`config.mk`:
```
export PLATFORM = asap7
export DESIGN_NAME = guess_input_frontend
export DESIGN_NICKNAME = d
export VERILOG_FILES = /design/src/rtl/guess_input_frontend.sv
export SDC_FILE = /design/constraint.sdc
export NUM_CORES = 1
export LEC_CHECK = 0
export ABC_AREA = 0
export CAP_MARGIN = 20
export CORE_MARGIN = 1.5
export CORE_UTILIZATION = 55
export CORNER = WC
export CTS_BUF_LIST = BUFx4_ASAP7_75t_R BUFx8_ASAP7_75t_R
export DETAILED_ROUTE_END_ITERATION = 8
export DONT_BUFFER_PORTS = 1
export GPL_ROUTABILITY_DRIVEN = 0
export MAX_ROUTING_LAYER = M5
export PLACE_DENSITY = 0.73
export SYNTH_ARGS = -nofsm -noshare
export SYNTH_HDL_FRONTEND = slang
export SYNTH_SLANG_ARGS = --single-unit
```
`constraint.sdc`:
```
# times in ps, capacitances in fF
create_clock -name clock -period 1510 [get_ports clock]
set_clock_uncertainty 20 [all_clocks]
set_input_delay 0 -clock clock [delete_from_list [all_inputs] [get_ports clock]]
set_output_delay 0 -clock clock [all_outputs]
set_load 0.5 [all_outputs]
```
`src/rtl/guess_input_frontend.sv`:
```
// Bulls & Cows guess input path: synchronise switches and confirm, debounce
// confirm, snapshot the switches on each press and grade the four BCD digits.
module guess_input_frontend #(
  parameter int SYNC_STAGES     = 2,
  parameter int DEBOUNCE_CYCLES = 1_000_000
) (
  input  logic        clock,
  input  logic        CPU_RESETN,
  input  logic [15:0] SW,
  input  logic        confirm,
  output logic [15:0] guess,
  output logic        guess_strobe,
  output logic        guess_ok,
  output logic [1:0]  err_code,
  output logic        btn_level
);

  localparam int CW =
    (DEBOUNCE_CYCLES > 1) ? $clog2(DEBOUNCE_CYCLES) : 1;
  localparam logic [CW-1:0] CNT_MAX = CW'(DEBOUNCE_CYCLES - 1);

  localparam logic [1:0] IDLE  = 2'd0;
  localparam logic [1:0] CHECK = 2'd1;
  localparam logic [1:0] HOLD  = 2'd2;

  logic [15:0]            sw_pipe [SYNC_STAGES];
  logic [SYNC_STAGES-1:0] cf_pipe;
  logic [15:0]            sync_sw;
  logic                   sync_confirm;
  logic [CW-1:0]          cnt;
  logic                   btn_prev;
  logic                   btn_rise;
  logic [1:0]             state;
  logic [15:0]            snap;
  logic                   bad_digit;
  logic                   dup;
  logic [1:0]             err_next;

  assign sync_sw      = sw_pipe[SYNC_STAGES-1];
  assign sync_confirm = cf_pipe[SYNC_STAGES-1];
  assign btn_rise     = btn_level & ~btn_prev;

  always_ff @(posedge clock or negedge CPU_RESETN) begin
    if (!CPU_RESETN) begin
      cf_pipe <= '0;
      for (int i = 0; i < SYNC_STAGES; i++)
        sw_pipe[i] <= '0;
    end else begin
      cf_pipe    <= {cf_pipe[SYNC_STAGES-2:0], confirm};
      sw_pipe[0] <= SW;
      for (int i = 1; i < SYNC_STAGES; i++)
        sw_pipe[i] <= sw_pipe[i-1];
    end
  end

  // Level flips only after an unbroken run of mismatching cycles.
  always_ff @(posedge clock or negedge CPU_RESETN) begin
    if (!CPU_RESETN) begin
      cnt       <= '0;
      btn_level <= 1'b0;
      btn_prev  <= 1'b0;
    end else begin
      btn_prev <= btn_level;
      if (sync_confirm == btn_level) begin
        cnt <= '0;
      end else if (cnt == CNT_MAX) begin
        btn_level <= ~btn_level;
        cnt       <= '0;
      end else begin
        cnt <= cnt + 1'b1;
      end
    end
  end

  always_comb begin
    bad_digit = 1'b0;
    dup       = 1'b0;
    for (int i = 0; i < 4; i++) begin
      if (snap[4*i +: 4] > 4'd9)
        bad_digit = 1'b1;
      for (int j = i + 1; j < 4; j++)
        if (snap[4*i +: 4] == snap[4*j +: 4])
          dup = 1'b1;
    end
  end

  // A bad digit outranks a repeat.
  always_comb begin
    err_next = 2'b00;
    priority case (1'b1)
      bad_digit: err_next = 2'b01;
      dup:       err_next = 2'b10;
      default:   err_next = 2'b00;
    endcase
  end

  always_ff @(posedge clock or negedge CPU_RESETN) begin
    if (!CPU_RESETN) begin
      state        <= IDLE;
      snap         <= '0;
      guess        <= '0;
      guess_strobe <= 1'b0;
      guess_ok     <= 1'b0;
      err_code     <= 2'b00;
    end else begin
      guess_strobe <= 1'b0;
      case (state)
        IDLE: begin
          if (btn_rise) begin
            state <= CHECK;
            snap  <= sync_sw;
          end
        end
        CHECK: begin
          state        <= HOLD;
          guess        <= snap;
          guess_ok     <= (err_next == 2'b00);
          err_code     <= err_next;
          guess_strobe <= 1'b1;
        end
        HOLD: begin
          if (!btn_level)
            state <= IDLE;
        end
        default: state <= IDLE;
      endcase
    end
  end

endmodule

```
==> summary.md, run 1 <==
| Metric | Value |
|---|---|
| Status | finished with violations |
| Violated checks | negative hold slack |
| Bufs and invs on worst path | 0 |
| Drt drc | 0 |
| Final wirelength | 938 um |
| CTS tree | done |
| XOR/XNOR Fraction of Synth Area | 0.0885 |
| Hold Vio Cnt, Final | 14 |
| CP Depth | 5 |
| DRT iter0 DRCs | 58 |
| Die H | 13.3 um |
| Largest net degree at the start of global routing | 95 |
| WHS | -19.4 ps |
| CP required | 1558 ps |
| Synthesized area per cell | 0.173 um2 |
| Non-Filler Instances | 608 |
| Root Buffer | BUFx4 |
| Die X | 13.3 um |
| Worst Path Max Fanout | 7 |
| Ys Warns | 1 |
| Nets | between 500 and 600 |
| Minimum clock period after layout | between 500 and 600 ps |
| Worst reg2reg setup slack | 991 ps |
| Worst path max stage delay | 122 ps |
| Synth Instances | 338 |
| CP endpoint kind | register |
| # diodes | 0 |
| LEAKAGE | between 700 and 800 nW |
| CTS clock-pin slew for the worst setup and hold paths | 41 ps |
| Io pins | 40 |
| Total GRT Usage | 0.0864 |
| CP delay by family, top | simple AND/OR/NAND/NOR gates |
| Die area | 177 um2 |
| Slew HR | 0.176 |
| Vias per cell | 5.76 |
| RR Endpoint | cnt[11] |
| Commonest non-fill, non-tap cell in the layout | BUFx2 |
| Compound-Gate Fraction of Synth Area | 0.0860 |
| Remaining global-route overflow | 0 |
| First-pass GRT wire length | ~1.5 mm |
| Max-cap viol count | 0 |
| Reg2reg path depth | 5 |
| Hpwl dp | 563 um |
| Synth cell types | 26 |
| Number of global-route vias before repair | 3188 |
| Antenna viol nets, final | 0 |
| Total core area | 102 um2 |
| Fmax | 1.93 GHz |
| Detailed-route via count | roughly 3500 |
| Post-synthesis adder-cell area fraction | 0 |
| Slowest library cell on the worst path | DFFASRHQNx1 |
| Register bit count reported by yosys | 94 |
| Hold Path Class | input pin to asynchronous set/reset pin |
| Critical path's most frequent cell | OR4x1 |
| Post-synthesis simple-gate area fraction | 0.151 |
| Port buffer count | 0 |
| Largest family of logic cells by synthesized area | simple AND/OR/NAND/NOR gates |
| Post-synth top flop | DFFASRHQNx1 |
| Max-slew violations | 0 |
| Crit Path Class | register to register |
| Num CTS Buffers | 9 |
| Initial Utilization | 0.569 |
| Detailed Routing Iterations Pass 1 | 3 |
| VDD IR-drop max | 0.525 mV |
| Post-synth design cell area | 58.3 um2 |
| PwrDens | approximately 1100 mW/mm2 |
| Worst EP arrival | 568 ps |
| FF-to-FF Start | cnt[0] |
| Area Overhead vs Synth | 25.2% |
| Part of the Yosys area used for sequential elements | 0.611 |
| Setup violations, final | 0 |
| Design Power | 0.0000787 W |
| Clk sinks | 94 |
| RSZ-0062 raised after global routing | false |
| Inst Count DP | 485 |
| Slew @ Worst Pin | between 200 and 300 ps |
| Crit start category | register |
| WL/cell | 1.54 um |
| Worst path cell trace | OR5x1 -> OR4x1 -> OR4x1 -> XOR2x2 -> AND2x2 |
| Setup TNS | 0 ps |
| Commonest cells after routing, fill and taps aside | 106 x BUFx2, 94 x DFFASRHQNx1, 94 x TIEHIx1 |
| Synth async-reset ratio | 1.00 |
| Worst-skew pair later-pin latency | 95 ps |
| Share of cells above drive strength 1 | 0.382 |
| Final period utilization | 0.344 |
| Core Rows | 37 |
| Htree depth | 3 |
| Clock buffer depth | 2 |
worst max-delay path by stage:
stage | to | slack, ps | start
floorplan | cnt[11] | 1014 | cnt[0]
global placement | cnt[11] | 1003 | cnt[0]
detailed placement | cnt[11] | 998 | cnt[0]
CTS | cnt[11] | 991 | cnt[0]
global route | cnt[11] | 984 | cnt[0]
finish | cnt[11] | 991 | cnt[0]
area by class of cell:
| type | instances | area, um2 |
|---|---|---|
| sequential | 94 | 35.6 |
| fill | 465 | 29.5 |
| multi-input combinational | 173 | 19.0 |
| timing repair buffer | 108 | 8.08 |
| tie | 94 | 4.11 |
| inverter | 49 | 2.17 |
| tap | 74 | 2.16 |
| clock buffer | 10 | 1.09 |
| clock inverter | 6 | 0.846 |
flip-flops by register name, indices dropped and copies added (netlist names):
| register | flops |
|---|---|
| btn_level | 1 |
| btn_prev | 1 |
| cf_pipe | 2 |
| cnt | 20 |
| err_code | 2 |
| guess | 16 |
| guess_ok | 1 |
| guess_strobe | 1 |
| snap | 16 |
| state | 2 |
| sw_pipe | 16 |
| sync_sw | 16 |
worst min-delay path, cell delays in order:
cell	delay [ps]
BUFx2	19
BUFx2	22
BUFx2	23
BUFx8	29
BUFx8	55
where the power goes:
| part | leakage, nW | internal, W | switching [W] | total (W) |
|---|---|---|---|---|
| logic | 527 | 0.00000331 | 0.00000385 | 0.00000768 |
| registers | 193 | 0.0000375 | 0.000000490 | 0.0000382 |
| clock network | 29.2 | 0.0000124 | 0.0000205 | 0.0000328 |
| total | 750 | 0.0000531 | 0.0000248 | 0.0000787 |
metrics by stage:
stage               hold WS (ps)  area [um2]   util  worst slack (ps)
CTS                        -71.8        72.6  0.708               991
finish                     -19.4        73.0  0.713               991
detailed placement         -44.4        63.1  0.616               998
global route                1.45        73.0  0.713               984
floorplan                  -48.2        62.4      -              1014
global placement           -44.8        63.1  0.616              1003
routing by layer:
metal / up-vias / GRT usage / wire (um)
M4: 30 / 0.0233 / 86
M2: 1968 / 0.154 / 357
M7: - / - / 0
M3: 165 / 0.128 / 466
M5: 0 / 0.0221 / 27
M1: 1339 / - / -
M6: 0 / - / 0
logic make-up (layout without fill, tap and decap cells):
group,count (synthesis),count (layout)
simple gates,95,95
flops,94,94
other cells,1,94
xor+xnor,32,32
compound gates,46,46
buf+inv,70,173
repair_timing:
action,CTS,global route
endpoints found under the hold margin,111,2
hold buffers,101,6
setup buffers,0,0
Yosys cell counts, types with 2 or more instances:
cell	n	area share
OR3x1	6	0.0090
NOR2x1	2	0.0030
XNOR2x2	26	0.072
AND4x1	8	0.014
BUFx2	21	0.026
XOR2x2	4	0.011
AND2x2	24	0.036
OR4x1	8	0.014
OR2x2	5	0.0075
NAND2x1	25	0.038
AO21x1	4	0.0060
XNOR2x1	2	0.0060
INVx1	48	0.036
AOI21x1	16	0.032
AND3x1	12	0.018
AND5x1	2	0.0040
OA21x2	19	0.033
OAI21x1	5	0.010
DFFASRHQNx1	94	0.61
Note: power is estimated with default switching activity, not from simulation.
==> inputs of run 2 (changes only) <==
--- a/config.mk
+++ b/config.mk
@@ -15,7 +15,7 @@
 export DONT_BUFFER_PORTS = 1
 export GPL_ROUTABILITY_DRIVEN = 0
 export MAX_ROUTING_LAYER = M5
-export PLACE_DENSITY = 0.73
+export PLACE_DENSITY = 0.76
 export SYNTH_ARGS = -nofsm -noshare
 export SYNTH_HDL_FRONTEND = slang
 export SYNTH_SLANG_ARGS = --single-unit
==> constraint.sdc (replaced) <==
# times in ps, capacitances in fF
create_clock -name clock -period 425 [get_ports clock]
set_clock_uncertainty 20 [all_clocks]
set_input_delay 0 -clock clock [delete_from_list [all_inputs] [get_ports clock]]
set_output_delay 0 -clock clock [all_outputs]
set_load 0.5 [all_outputs]
==> summary.md, run 2 (same netlist as run 1, synthesis figures left out) <==
| Metric | Value |
|---|---|
| Setup TNS | -137 ps |
| Detailed-route via count | around 3700 |
| Largest Register | cnt |
| Max-cap viol count | 0 |
| Commonest cells after routing, fill and taps aside | 147 x BUFx2, 94 x DFFASRHQNx1, 94 x TIEHIx1 |
| Setup violations, final | 9 |
| Clk sinks | between 90 and 100 |
| DRT iter0 DRCs | 85 |
| Die area | approximately 180 um2 |
| Antenna viol nets, final | 0 |
| Commonest non-fill, non-tap cell in the layout | BUFx2 |
| Worst Path Max Fanout | 3 |
| Post-Place Setup Slack | -26.7 ps |
| Hold Path Class | input pin to register |
| Nets | 594 |
| Die H | roughly 13 um |
| Hold Vio Cnt, Final | 0 |
| Total GRT Usage | 0.0941 |
| FF+latch area | 35.6 um2 |
| Status | finished with violations |
| First-pass GRT wire length | 1.66 mm |
| Violated checks | negative setup slack |
| Max-slew violations | 0 |
| Detailed Routing Iterations Pass 1 | 3 |
| Worst-skew pair later-pin latency | around 97 ps |
| Minimum clock period after layout | 453 ps |
| Final period utilization | 1.07 |
| Clock buffer depth | 2 |
| Share of cells above drive strength 1 | 0.431 |
| PwrDens | 3570 mW/mm2 |
| Crit Path Class | register to register |
| Area of the multi-input gates | 19.1 um2 |
| CTS tree | done |
| CP required | 474 ps |
| Post-route cell area | 76.9 um2 |
| CP endpoint kind | register |
| Hpwl dp | 627 um |
| Remaining global-route overflow | 0 |
| Inst Count DP | 523 |
| Setup slack after layout | -28.1 ps |
| Num CTS Buffers | 9 |
| Crit start category | register |
| Post-DP Area | 65.9 um2 |
| LEAKAGE | between 800 and 900 nW |
| Root Buffer | BUFx4 |
| VDD IR-drop max | 2.59 mV |
| Design Power | 0.000274 W |
| Drt drc | 0 |
| Largest net degree at the start of global routing | 95 |
| Vias per cell | 5.66 |
| Slew @ Worst Pin | 202 ps |
| Total core area | 102 um2 |
| WL/cell | 1.49 um |
| Core Rows | 37 |
| Non-Filler Instances | 654 |
| # diodes | 0 |
| Worst EP arrival | 502 ps |
| CTS clock-pin slew for the worst setup and hold paths | 44 ps |
| Die X | 13.3 um |
| Htree depth | 3 |
| Fmax | ~2.2 GHz |
| Port buffer count | 0 |
| Area Overhead vs Synth | 31.8% |
| Initial Utilization | 0.569 |
| Largest register FFs | 20 |
| Fill count | 468 |
| Io pins | 40 |
| Number of global-route vias before repair | 3508 |
| Final wirelength | just under 1 mm |
| RSZ-0062 raised after global routing | true |
| Slew HR | 0.368 |
==> run 2: cell types whose count changed in the layout (fill, tap and decap cells not counted) <==
| cell | change |
|---|---|
| INVx6 | +1 |
| OR2x6 | +2 |
| CKINVDCx5p33 | +1 |
| BUFx6f | +3 |
| OR2x2 | -2 |
| INVx8 | -1 |
| BUFx8 | -1 |
| INVx2 | +1 |
| BUFx3 | +2 |
| INVx5 | -1 |
| BUFx2 | +41 |
==> run 2: repair_timing <==
item,in CTS,in global routing
setup buffers,2,5
hold buffers,107,1
setup endpoints to repair,4,10
pin swaps,3,6
gates cloned,0,0
endpoints found under the hold margin,111,4
==> run 2: worst paths after layout <==
path / cells after the start / startpoint / to / slack [ps]
setup / recovery: 5 / cnt[0] / cnt[11] / -28
hold / removal: 6 / SW[0] / sw_pipe[16] / 9
max in group asynchronous: 6 / CPU_RESETN / snap[11] / 291
min in group asynchronous: 6 / CPU_RESETN / btn_level / 18
hold reg to reg: 1 / cf_pipe[0] / cf_pipe[1] / 41
setup reg to reg: 5 / cnt[0] / cnt[11] / -28
==> run 2: layer usage <==
metal  vias up  wire length, um  global-route usage
M3         187              488               0.143
M4          27               92              0.0202
M7           -                0                   -
M1        1434                -                   -
M6           0                0                   -
M5           0               30              0.0276
M2        2055              365               0.164
==> run 2: area by class of cell <==
type / count / share of cell area
multi-input combinational: 173 / 0.249
tap: 74 / 0.0281
clock inverter: 7 / 0.0142
timing repair buffer: 154 / 0.152
clock buffer: 9 / 0.0119
inverter: 49 / 0.0283
sequential: 94 / 0.463
tie: 94 / 0.0535
==> run 2: metrics by stage <==
step | util | hold slack [ps]
floorplan | - | -48.2
global placement | 0.643 | -44.1
detailed placement | 0.643 | -44.5
CTS | 0.744 | 1.26
global route | 0.750 | 1.40
finish | 0.750 | 9.20
==> run 2: worst max-delay path, cell delays in order, from the launching register on <==
cell,delay (ps)
DFFASRHQNx1,99
OR5x1,86
OR4x1,66
OR4x1,70
XOR2x2,57
AND2x2,28
==> run 2: report_power, final <==
| group | total [W] | switching, W | internal [W] |
|---|---|---|---|
| clock network | 0.000112 | 0.0000739 | 0.0000381 |
| logic | 0.0000276 | 0.0000143 | 0.0000127 |
| registers | 0.000135 | 0.00000132 | 0.000133 |
| total | 0.000274 | 0.0000896 | 0.000184 |
